**config.mk**
```make
export PLATFORM = ihp-sg13g2
export DESIGN_NAME = am_modulator_flat
export DESIGN_NICKNAME = d
export VERILOG_FILES = /design/src/rtl/am_modulator_if.sv /design/src/rtl/am_modulator.sv /design/src/flat_wrapper.sv
export SDC_FILE = /design/constraint.sdc
export NUM_CORES = 1
export LEC_CHECK = 0
export BUFFER_PORTS_ARGS = -buffer_cell sg13g2_buf_2
export CORE_MARGIN = 25
export CORE_UTILIZATION = 23
export CTS_CLUSTER_DIAMETER = 100
export DETAILED_ROUTE_END_ITERATION = 12
export HOLD_SLACK_MARGIN = 0.1
export PLACE_DENSITY = 0.41
export SYNTH_ARGS = -nofsm -noshare
export SYNTH_HDL_FRONTEND = slang
export SYNTH_SLANG_ARGS = --single-unit
export TNS_END_PERCENT = 30
```
**constraint.sdc**
```tcl
create_clock -name clk -period 3.6 [get_ports clk]
set_clock_uncertainty 0.05 [all_clocks]
set_input_delay 0.72 -clock clk [delete_from_list [all_inputs] [get_ports clk]]
set_output_delay 0.72 -clock clk [all_outputs]
set_load 0.05 [all_outputs]
```
**src/rtl/am_modulator_if.sv**
```systemverilog
// Sample/IQ bundle between the audio source and the AM modulator.
// The master drives audio samples and settings; the slave returns I/Q and status.
interface am_modulator_if;
    logic [7:0] d_in;
    logic       d_valid;
    logic [7:0] mod_depth;
    logic       rot_en;
    logic [7:0] I_out;
    logic [7:0] Q_out;
    logic       out_valid;
    logic       busy;
    logic       overrun;

    modport master (
        output d_in, d_valid, mod_depth, rot_en,
        input  I_out, Q_out, out_valid, busy, overrun
    );

    modport slave (
        input  d_in, d_valid, mod_depth, rot_en,
        output I_out, Q_out, out_valid, busy, overrun
    );
endinterface

```
**src/rtl/am_modulator.sv**
```systemverilog
// Baseband AM modulator: signed audio sample -> carrier-plus-sideband envelope
// -> 8-bit signed I/Q, with optional fs/4 carrier rotation.
// One sample in flight at a time; four clocks per sample (IDLE/MULT/SCALE/EMIT).
module am_modulator (
    input  logic        clk,
    input  logic        rst,
    am_modulator_if.slave bus
);

    typedef enum logic [1:0] {
        IDLE  = 2'd0,
        MULT  = 2'd1,
        SCALE = 2'd2,
        EMIT  = 2'd3
    } state_t;

    state_t             state_q, state_d;
    logic        [7:0]  din_q, din_d;
    logic        [7:0]  depth_q, depth_d;
    logic signed [15:0] prod_q, prod_d;
    logic        [6:0]  env_q, env_d;
    logic        [1:0]  phase_q, phase_d;
    logic        [7:0]  i_q, i_d;
    logic        [7:0]  q_q, q_d;
    logic               valid_q, valid_d;
    logic               overrun_q, overrun_d;

    // Operands widened to 16 bits: audio sign-extended, depth zero-extended,
    // so the 16-bit product of the widened values is the exact signed result.
    logic signed [15:0] din_ext;
    logic signed [15:0] depth_ext;
    assign din_ext   = {{8{din_q[7]}}, din_q};
    assign depth_ext = {8'd0, depth_q};

    // Envelope as positive and negated 8-bit two's complement (-0 stays 0).
    logic [7:0] env_pos;
    logic [7:0] env_neg;
    logic [1:0] phase_eff;
    assign env_pos   = {1'b0, env_q};
    assign env_neg   = 8'd0 - env_pos;
    assign phase_eff = bus.rot_en ? phase_q : 2'd0;

    // Next-state and datapath: one pipeline step per FSM state.
    always_comb begin
        // NOTE: every variable gets a default before any branch so no path
        // leaves it unassigned, which would otherwise infer a latch.
        state_d   = state_q;
        din_d     = din_q;
        depth_d   = depth_q;
        prod_d    = prod_q;
        env_d     = env_q;
        phase_d   = phase_q;
        i_d       = i_q;
        q_d       = q_q;
        valid_d   = 1'b0;
        overrun_d = overrun_q;

        // A strobe while a sample is in flight is dropped and flagged.
        if (bus.d_valid && (state_q != IDLE)) begin
            overrun_d = 1'b1;
        end

        unique case (state_q)
            IDLE: begin
                if (bus.d_valid) begin
                    din_d   = bus.d_in;
                    depth_d = bus.mod_depth;
                    state_d = MULT;
                end
            end
            MULT: begin
                prod_d  = din_ext * depth_ext;
                state_d = SCALE;
            end
            SCALE: begin
                // Product range limits the sum to 0..127, so 7 bits are exact.
                env_d   = 7'(16'sd64 + (prod_q >>> 9));
                state_d = EMIT;
            end
            EMIT: begin
                case (phase_eff)
                    2'd0:    begin i_d = env_pos; q_d = 8'd0;    end
                    2'd1:    begin i_d = 8'd0;    q_d = env_pos; end
                    2'd2:    begin i_d = env_neg; q_d = 8'd0;    end
                    default: begin i_d = 8'd0;    q_d = env_neg; end
                endcase
                phase_d = bus.rot_en ? (phase_q + 2'd1) : 2'd0;
                valid_d = 1'b1;
                state_d = IDLE;
            end
            default: state_d = IDLE;
        endcase
    end

    // State and datapath registers; reset discards any in-flight sample.
    always_ff @(posedge clk or posedge rst) begin
        if (rst) begin
            state_q   <= IDLE;
            din_q     <= 8'd0;
            depth_q   <= 8'd0;
            prod_q    <= 16'sd0;
            env_q     <= 7'd0;
            phase_q   <= 2'd0;
            i_q       <= 8'd0;
            q_q       <= 8'd0;
            valid_q   <= 1'b0;
            overrun_q <= 1'b0;
        end else begin
            // NOTE: non-blocking assignments so every register samples the
            // pre-edge values, independent of statement order.
            state_q   <= state_d;
            din_q     <= din_d;
            depth_q   <= depth_d;
            prod_q    <= prod_d;
            env_q     <= env_d;
            phase_q   <= phase_d;
            i_q       <= i_d;
            q_q       <= q_d;
            valid_q   <= valid_d;
            overrun_q <= overrun_d;
        end
    end

    assign bus.I_out     = i_q;
    assign bus.Q_out     = q_q;
    assign bus.out_valid = valid_q;
    assign bus.busy      = (state_q != IDLE);
    assign bus.overrun   = overrun_q;

endmodule
```
**src/flat_wrapper.sv**
```systemverilog
// flat-port wrapper written by rule: the top's interface ports become plain ports
module am_modulator_flat 
  (clk, rst, bus_d_in, bus_d_valid, bus_mod_depth, bus_rot_en, bus_I_out, bus_Q_out, bus_out_valid, bus_busy, bus_overrun);
  am_modulator_if bus_i ();
  input  logic clk;
  input  logic rst;
  input wire logic [$bits(bus_i.d_in)-1:0] bus_d_in;
  input wire logic [$bits(bus_i.d_valid)-1:0] bus_d_valid;
  input wire logic [$bits(bus_i.mod_depth)-1:0] bus_mod_depth;
  input wire logic [$bits(bus_i.rot_en)-1:0] bus_rot_en;
  output wire logic [$bits(bus_i.I_out)-1:0] bus_I_out;
  output wire logic [$bits(bus_i.Q_out)-1:0] bus_Q_out;
  output wire logic [$bits(bus_i.out_valid)-1:0] bus_out_valid;
  output wire logic [$bits(bus_i.busy)-1:0] bus_busy;
  output wire logic [$bits(bus_i.overrun)-1:0] bus_overrun;
  assign bus_i.d_in = bus_d_in;
  assign bus_i.d_valid = bus_d_valid;
  assign bus_i.mod_depth = bus_mod_depth;
  assign bus_i.rot_en = bus_rot_en;
  assign bus_I_out = bus_i.I_out;
  assign bus_Q_out = bus_i.Q_out;
  assign bus_out_valid = bus_i.out_valid;
  assign bus_busy = bus_i.busy;
  assign bus_overrun = bus_i.overrun;
  am_modulator u_core (.clk(clk), .rst(rst), .bus(bus_i));
endmodule
```
==> results of run 1 <==
[kinds of logic after synthesis]
group / Yosys count
muxes: 35
AOI/OAI and AO/OA: 165
and+or+nand+nor: 284
xor gates and xnor gates: 86
DFF: 52
buffers and inverters: 77
[synth_stat cells, drive strengths merged (8+ instances only)]
| master | n |
|---|---|
| nor3 | 20 |
| a21oi | 40 |
| nand4 | 11 |
| xor2 | 36 |
| nor4 | 8 |
| mux2 | 35 |
| nor2b | 13 |
| a22oi | 16 |
| nor2 | 45 |
| inv | 24 |
| buf | 53 |
| a221oi | 15 |
| xnor2 | 50 |
| o21ai | 76 |
| dfrbpq | 52 |
| nand2 | 111 |
| nand3 | 12 |
| and2 | 21 |
| nand2b | 19 |
| a21o | 18 |
[sequential cells by signal, summed over array words and instances (netlist names), 2 cells and up]
signal	count
u_core.state_q	2
u_core.bus.Q_out	8
u_core.din_q	8
u_core.phase_q	2
u_core.bus.I_out	8
u_core.depth_q	8
u_core.prod_q	7
u_core.env_q	7
[layout by cell type (no fill, tap or decap), types with 35 or more instances in the layout]
cell / instances
a21oi_1: 40
buf_1: 56
buf_2: 42
dfrbpq_1: 52
mux2_1: 35
nand2_1: 107
nor2_1: 45
o21ai_1: 76
xnor2_1: 50
xor2_1: 36
[routing by layer]
metal   GRT usage  routed length (um)  vias up
Metal5          0                   0        -
Metal4          0                 231        0
Metal3     0.0718                9100       40
Metal2     0.0989               10200     2102
Metal1          -                   -     2547
[worst max path at each step]
stage | to | slack (ns) | cells past startpoint
finish | u_core.prod_q[13] | 0.34 | 21
global route | u_core.prod_q[13] | 0.09 | 21
CTS | u_core.prod_q[13] | 0.21 | 20
detailed placement | u_core.prod_q[13] | 0.22 | 20
global placement | u_core.prod_q[13] | 0.28 | 20
floorplan | u_core.prod_q[13] | 0.74 | 20
[cell type report]
type / instances / share of cell area
clock inverters: 4 / 0.00225
multi-input cells: 570 / 0.618
flip-flops and latches: 52 / 0.263
clock buffers: 9 / 0.0219
inverters: 24 / 0.0135
repair buffers: 98 / 0.0812
[per-stage QoR]
stage	hold WS (ns)	util	setup WS, ns	area [um2]	cells
floorplan	0.208	-	0.741	9280	699
global placement	0.218	0.240	0.282	9440	742
detailed placement	0.220	0.240	0.222	9440	742
CTS	0.224	0.246	0.206	9680	755
global route	0.238	0.246	0.0908	9690	757
finish	0.227	0.246	0.337	9690	757
==> impl_metrics.ini, run 1 <==
[outcome]
status = completed

[worst_setup_path]
crit_family = compound AO/OA/AOI/OAI gates
r2r_end = u_core.prod_q[13]
cp.required_ns = 3.61
crit_arrival_ns = 3.27
startpoint_type = flop
cp-end-kind = flop
regToRegSetupSlack_ns = 0.34
ff2ff_path_depth = 21
crit_slowest_cell = dfrbpq_1
crit_buf_inv = 4
path_cells = buf_1, buf_1, and4_1, nand2b_1, mux2_1, nor2b_1, xor2_1, a221oi_1, a221oi_1, a22oi_1, a221oi_1, a221oi_1, buf_2, o21ai_1, nor4_2, buf_1, nand2b_1, a21oi_1, a221oi_1, xor2_1, o21ai_1
path_class = flop to flop
max_stage_delay_ns = 0.26
cp-startpoint = u_core.depth_q[1]
worstPathMaxFanout = 7
rr_startpoint = u_core.depth_q[1]
cpMostUsedCell = a221oi_1

[sta]
drv_fanout = 0
finalSetupTns_ns = 0
rsz0062_at_grt = no
fmax_mhz = 306
fin_crit_ns = 3.26
setup_violations = 0
relSlewSlack = 0.851
report.final.slew_viol_count = 0
post-route-period-util = 0.906
hold_viol = 0
worst_pin_slew_ns = 0.374

[grt]
antenna_found_initial = 0
grt_remaining_overflow = 0
grt_max_degree = 9
grt_pass1_wl_um = 31000
grtUsageTotal = 0.0421
grt_pass1_vias = 4969

[detailed_routing]
wire_per_inst_um = 25.8
drt_iter0_markers = 181
finalWirelength_um = 19500
remaining_drc_errors = 0
viasPerCell = 6.19
antenna_left = 0
dr.pass1.iters = 4
vias = 4689

[floorplan]
dieWidth_um = 251
core_mm2 = 0.0393
fp-row-count = 52
start_util = 0.236
die_h_um = 251
num_tap_cells = 0
ios = 39
dieArea_mm2 = 0.0629

[cts]
cts.sinks = 52
holdBufCountCts = 0
clk_pin_slew_ns = 0.04
clock_path_buffers = 2
cts.repair.resized = 0
cts_tree = built
postCtsSetupRepairBufs = 0
clockRootBuffer = buf_8
cts_buffers = 9
cts-htree-levels = 3
insertion_delay_ns = 0.19

[logic_synthesis]
ys_ff_latch = 52
netlist_area_mm2 = 0.00928
seq_area_frac_synth = 0.275
yosys_warnings = 1
synth.area.mux_share = 0.0684
synthXorXnorAreaFrac = 0.135
synth_top_area_frac = 0.275
synth_ff_type = dfrbpq_1
synth_fp_nets = 719
yosys.area_share.simple = 0.263
synth_comb_area_leader = simple AND/OR/NAND/NOR gates
synth-compound-area-share = 0.180
synth_area_leaders = dfrbpq_1 (27%), nand2_1 (8.4%), xnor2_1 (7.8%), o21ai_1 (7.4%), mux2_1 (6.8%)
yosysTopAreaCell = dfrbpq_1
synth_cell_type_count = 33
synth_cells = 699
synth_area_per_cell_um2 = 13.3

[worst_hold_path]
min_to = u_core.env_q[6]
hp-start = u_core.prod_q[15]
hold_path.class = flop to flop
hold_depth = 1

[final_layout]
n_antenna_cell = 0
area_growth_pct = 4.46
drive_gt1_frac = 0.0753
final_nets = 775
multiInputGateArea_mm2 = 0.00599
seq_area_mm2 = 0.00255
nFillCells = 2806

[place]
placement.io_buffers = 38
gp_congestion = 0.516
hpwl_um = 16100

[flow_run]
drv_cap = 0
Power of run 1 is left out: the tool's default activity adds up to more than one toggle a clock period on the data nets, which glitch-free logic cannot reach.
==> run 2, diff against run 1 <==
--- a/config.mk
+++ b/config.mk
@@ -5,6 +5,7 @@
 export SDC_FILE = /design/constraint.sdc
 export NUM_CORES = 1
 export LEC_CHECK = 0
+export ABC_AREA = 1
 export BUFFER_PORTS_ARGS = -buffer_cell sg13g2_buf_2
 export CORE_MARGIN = 25
 export CORE_UTILIZATION = 23
==> constraint.sdc (replaced) <==
create_clock -name clk -period 3.8 [get_ports clk]
set_clock_uncertainty 0.05 [all_clocks]
set_input_delay 0.57 -clock clk [delete_from_list [all_inputs] [get_ports clk]]
set_output_delay 0.57 -clock clk [all_outputs]
set_load 0.05 [all_outputs]
==> impl_metrics.ini, run 2 <==
[floorplan]
dieArea_mm2 = 0.0574
die_h_um = 240
ios = 39
fp-row-count = 49
num_tap_cells = 0
core_mm2 = 0.0350
dieWidth_um = 240
start_util = 0.236

[logic_synthesis]
synth_cells = 646
synthMostInstantiatedCell = nand2_1
synth_cell_type_count = 30
netlist_area_mm2 = 0.00828
seq_area_frac_synth = 0.308
synth_comb_area_leader = simple AND/OR/NAND/NOR gates
synth.area.mux_share = 0.0329
synth-compound-area-share = 0.110
yosysTopAreaCell = dfrbpq_1
synth_top_area_frac = 0.308
synth_ff_type = dfrbpq_1
synthXorXnorAreaFrac = 0.125
synth_area_leaders = dfrbpq_1 (31%), nand2_1 (12%), xnor2_1 (9.3%), inv_1 (5.1%), a21oi_1 (4.8%)
synth_area_per_cell_um2 = 12.8
yosys.area_share.simple = 0.308
yosys_warnings = 1
synth_fp_nets = 666
ys_ff_latch = 52
synth_common_cells = nand2_1 (135), inv_1 (78), nor2_1 (53), xnor2_1 (53), dfrbpq_1 (52)

[detailed_routing]
antenna_left = 0
dr.pass1.iters = 4
wire_per_inst_um = 22.3
vias = 3960
drt_iter0_markers = 146
remaining_drc_errors = 0
finalWirelength_um = 15600
viasPerCell = 5.66

[cts]
cts.sinks = 52
cts_tree = built
postCtsSetupRepairBufs = 0
cts_buffers = 9
clock_path_buffers = 2
holdBufCountCts = 0
cts-htree-levels = 3
insertion_delay_ns = 0.18
clockRootBuffer = buf_8
cts.repair.resized = 0
clk_pin_slew_ns = 0.04

[worst_hold_path]
hold_depth = 1
hp-start = u_core.state_q[0]
hold_path.class = flop to flop
min_to = u_core.state_q[0]

[worst_setup_path]
path_class = flop to flop
cp-end-kind = flop
rr_startpoint = u_core.din_q[7]
worstPathMaxFanout = 7
startpoint_type = flop
r2r_end = u_core.prod_q[14]
crit_arrival_ns = 2.61
cp.required_ns = 3.82
regToRegSetupSlack_ns = 1.20
ff2ff_path_depth = 21

[grt]
antenna_found_initial = 0
grtUsageTotal = 0.0374
grt_pass1_vias = 4217
grt_pass1_wl_um = 25700
grt_max_degree = 9
grt_remaining_overflow = 0

[final_layout]
drive_gt1_frac = 0.143
final_cell_mix = nand2_1 (135), inv_1 (82), nor2_1 (53), xnor2_1 (53), dfrbpq_1 (52)
area_growth_pct = 3.44
nFillCells = 2495
final_common_cell = nand2_1
final_nets = 718
n_antenna_cell = 0

[sta]
worst_pin_slew_ns = 0.329
hold_viol = 0
rsz0062_at_grt = no
post-route-period-util = 0.683
fmax_mhz = 385
drv_fanout = 0
fin_crit_ns = 2.60
finalSetupTns_ns = 0
setup_violations = 0
relSlewSlack = 0.869
report.final.slew_viol_count = 0

[place]
gp_congestion = 0.496
hpwl_um = 12800
placement.io_buffers = 38

[outcome]
status = completed

[flow_run]
drv_cap = 0
-- run 2: cell families after synthesis --
logic type,Yosys count
muxes,15
xor gates and xnor gates,71
DFF,52
buffers and inverters,107
AOI/OAI and AO/OA,95
and+or+nand+nor,306
-- run 2: worst max-delay path by stage --
stage,startpoint,endpoint,slack [ns],cells after the start
detailed placement,u_core.din_q[7],u_core.prod_q[14],1.19,21
finish,u_core.din_q[7],u_core.prod_q[14],1.20,21
CTS,u_core.din_q[7],u_core.prod_q[14],1.15,21
global route,u_core.din_q[3],u_core.prod_q[14],0.86,22
global placement,u_core.din_q[7],u_core.prod_q[14],1.18,21
floorplan,u_core.depth_q[3],u_core.prod_q[14],1.71,22
-- run 2: worst max-delay path, cell delays in order (launching register included) --
cell and delay, ns:
dfrbpq_1 0.39, inv_8 0.07, buf_1 0.18, nor2_2 0.08, xnor2_1 0.12, xnor2_1 0.14
xnor2_1 0.13, xnor2_1 0.14, xor2_1 0.16, xor2_1 0.17, xnor2_1 0.13, or2_1 0.12
nand2_2 0.09, nor2_2 0.07, nand2_2 0.06, nand2_2 0.05, nand2_2 0.05, nand2_2 0.05
nand2_2 0.06, nand3_1 0.05, nand3_1 0.08, nand2_1 0.05
-- run 2: through the flow --
stage	worst slack, ns	hold slack [ns]	area, um2	util	std cells
5_1_grt	0.855	0.234	8560	0.244	700
3_5_place_dp	1.19	0.218	8330	0.238	687
6_report	1.20	0.223	8560	0.244	700
2_1_floorplan	1.71	0.201	8280	-	646
4_1_cts	1.15	0.227	8560	0.244	700
3_3_place_gp	1.18	0.216	8330	0.238	687
-- run 2: per-layer routing --
layer	wire length [um]	vias up	GRT usage
Metal5	0	-	0
Metal4	98	0	0.000600
Metal3	7590	25	0.0661
Metal2	7920	1758	0.0848
Metal1	-	2177	-
-- run 2: layout make-up --
class                           count  area [um2]  area share
Clock buffer                        9         212      0.0248
Clock inverter                      4        21.8     0.00254
Inverter                           82         464      0.0543
Multi-Input combinational cell    487        4770       0.557
Sequential cell                    52        2550       0.298
Timing Repair Buffer               66         548      0.0640
Power of run 2 is left out for the same reason.
==> run 3, diff against run 2 <==
--- a/config.mk
+++ b/config.mk
@@ -5,14 +5,14 @@
 export SDC_FILE = /design/constraint.sdc
 export NUM_CORES = 1
 export LEC_CHECK = 0
-export ABC_AREA = 1
+export ABC_AREA = 0
 export BUFFER_PORTS_ARGS = -buffer_cell sg13g2_buf_2
 export CORE_MARGIN = 25
 export CORE_UTILIZATION = 23
 export CTS_CLUSTER_DIAMETER = 100
 export DETAILED_ROUTE_END_ITERATION = 12
 export HOLD_SLACK_MARGIN = 0.1
-export PLACE_DENSITY = 0.41
+export PLACE_DENSITY = 0.42
 export SYNTH_ARGS = -nofsm -noshare
 export SYNTH_HDL_FRONTEND = slang
 export SYNTH_SLANG_ARGS = --single-unit
==> constraint.sdc (replaced) <==
create_clock -name clk -period 2.13 [get_ports clk]
set_clock_uncertainty 0.05 [all_clocks]
set_input_delay 0.3195 -clock clk [delete_from_list [all_inputs] [get_ports clk]]
set_output_delay 0.3195 -clock clk [all_outputs]
set_load 0.05 [all_outputs]
==> impl_metrics.ini, run 3 (same netlist as run 1, synthesis figures left out) <==
[floorplan]
fp-row-count = 52
dieWidth_um = 251
ios = 39
start_util = 0.236
dieArea_mm2 = 0.0629
num_tap_cells = 0
core_mm2 = 0.0393
die_h_um = 251

[detailed_routing]
drt_iter0_markers = 196
vias = 5499
viasPerCell = 5.50
finalWirelength_um = 21900
remaining_drc_errors = 0
wire_per_inst_um = 21.9
antenna_left = 0
dr.pass1.iters = 4

[cts]
clockRootBuffer = buf_8
cts_tree = built
cts_buffers = 9
cts.sinks = 52
clock_path_buffers = 2
cts-htree-levels = 3
clk_pin_slew_ns = 0.04
insertion_delay_ns = 0.18

[sta]
finalSetupTns_ns = -3.89
worst_pin_slew_ns = 0.309
rsz0062_at_grt = yes
hold_viol = 0
whs_ns = 0.229
report.final.slew_viol_count = 0
fin_crit_ns = 2.94
setup_ws_ns = -0.814
setup_violations = 7
relSlewSlack = 0.877
drv_fanout = 0
post-route-period-util = 1.38
fmax_mhz = 340

[worst_setup_path]
max_stage_delay_ns = 0.22
crit_arrival_ns = 2.96
cp-end-kind = flop
worstPathMaxFanout = 5
startpoint_type = flop
crit_slowest_cell = xor2_1
cpMostUsedCell = xor2_1
crit_family = XOR/XNOR gates
path_class = flop to flop
crit_buf_inv = 3
path_cells = buf_1, nand2b_1, xor2_1, xor2_1, buf_1, xnor2_1, xor2_1, xnor2_1, xnor2_1, a21oi_1, a221oi_1, buf_8, a21oi_1, nor4_2, nand2_2, a21o_1, a221oi_1, xor2_1, o21ai_1
cp.required_ns = 2.14

[final_layout]
n_antenna_cell = 0
final_nets = 1017
drive_gt1_frac = 0.124
final_common_cell = buf_1
area_growth_pct = 26.5
final_cell_mix = buf_1 (251), nand2_1 (104), buf_2 (79)
nFillCells = 2765

[grt]
grtUsageTotal = 0.0464
grt_max_degree = 9
grt_remaining_overflow = 0
antenna_found_initial = 0
grt_pass1_vias = 5651
grt_pass1_wl_um = 34700

[place]
gp_congestion = 0.509
placement.io_buffers = 38
hpwl_um = 18100

[flow_run]
drv_cap = 0

[outcome]
violations = negative setup slack
status = finished with violations

[worst_hold_path]
hold_path.class = flop to flop
-- run 3: cell count changes in the layout (fill, tap and decap cells not counted), sizes merged, moves of 18 or more --
cell and delta:
buf +274, inv -58, mux2 +20, xor2 +18, o21ai +45, and2 +18
nand3 -28, nand2 -54
-- run 3: path summary, 6_finish.rpt --
kind                                   start                   to  slack (ns)  cells past startpoint
max                        u_core.depth_q[1]    u_core.prod_q[13]       -0.81                     19
min                        u_core.prod_q[15]      u_core.env_q[6]        0.23                      1
max reg2reg                u_core.depth_q[1]    u_core.prod_q[13]       -0.81                     19
min reg2reg                u_core.prod_q[15]      u_core.env_q[6]        0.23                      1
max in group asynchronous                rst  u_core.bus.I_out[2]        1.06                      4
min in group asynchronous                rst  u_core.bus.I_out[5]        0.54                      2
-- run 3: routing by layer --
metal / routed length (um) / track usage / vias to the layer above
Metal1: - / - / 3028
Metal2: 11800 / 0.114 / 2406
Metal3: 9660 / 0.0755 / 65
Metal4: 481 / 0 / 0
Metal5: 0 / 0 / -
-- run 3: metrics by stage --
step	std cells	worst slack [ns]	cell area, um2	utilization
6_report	999	-0.814	11700	0.298
5_1_grt	999	-1.13	11700	0.298
4_1_cts	981	-0.850	11500	0.293
3_5_place_dp	954	-1.02	11100	0.282
3_3_place_gp	954	-1.02	11100	0.282
2_1_floorplan	699	-0.704	9280	-
-- run 3: what timing repair did --
item / 4_1_cts / 5_1_grt
endpoints found under the setup margin: 7 / 7
pin swaps: 27 / 37
resized for setup: 26 / 11
hold buffers: 0 / 0
setup buffers: 14 / 18
-- run 3: cell type report --
type / count / area (um2) / share of cell area
multi-input cells: 570 / 6060 / 0.516
repair buffers: 340 / 2760 / 0.235
flip-flops and latches: 52 / 2570 / 0.218
clock buffers: 9 / 212 / 0.0181
inverters: 24 / 131 / 0.0111
clock inverters: 4 / 21.8 / 0.00185
-- run 3: worst register-to-register path, delay by kind of cell (launching register included) --
family / cells / stage delay, ns
DFF: 1 / 0.21
xor gates and xnor gates: 7 / 1.16
buffers and inverters: 3 / 0.36
and+or+nand+nor: 3 / 0.37
AOI/OAI and AO/OA: 6 / 0.68
Power of run 3 is left out for the same reason.
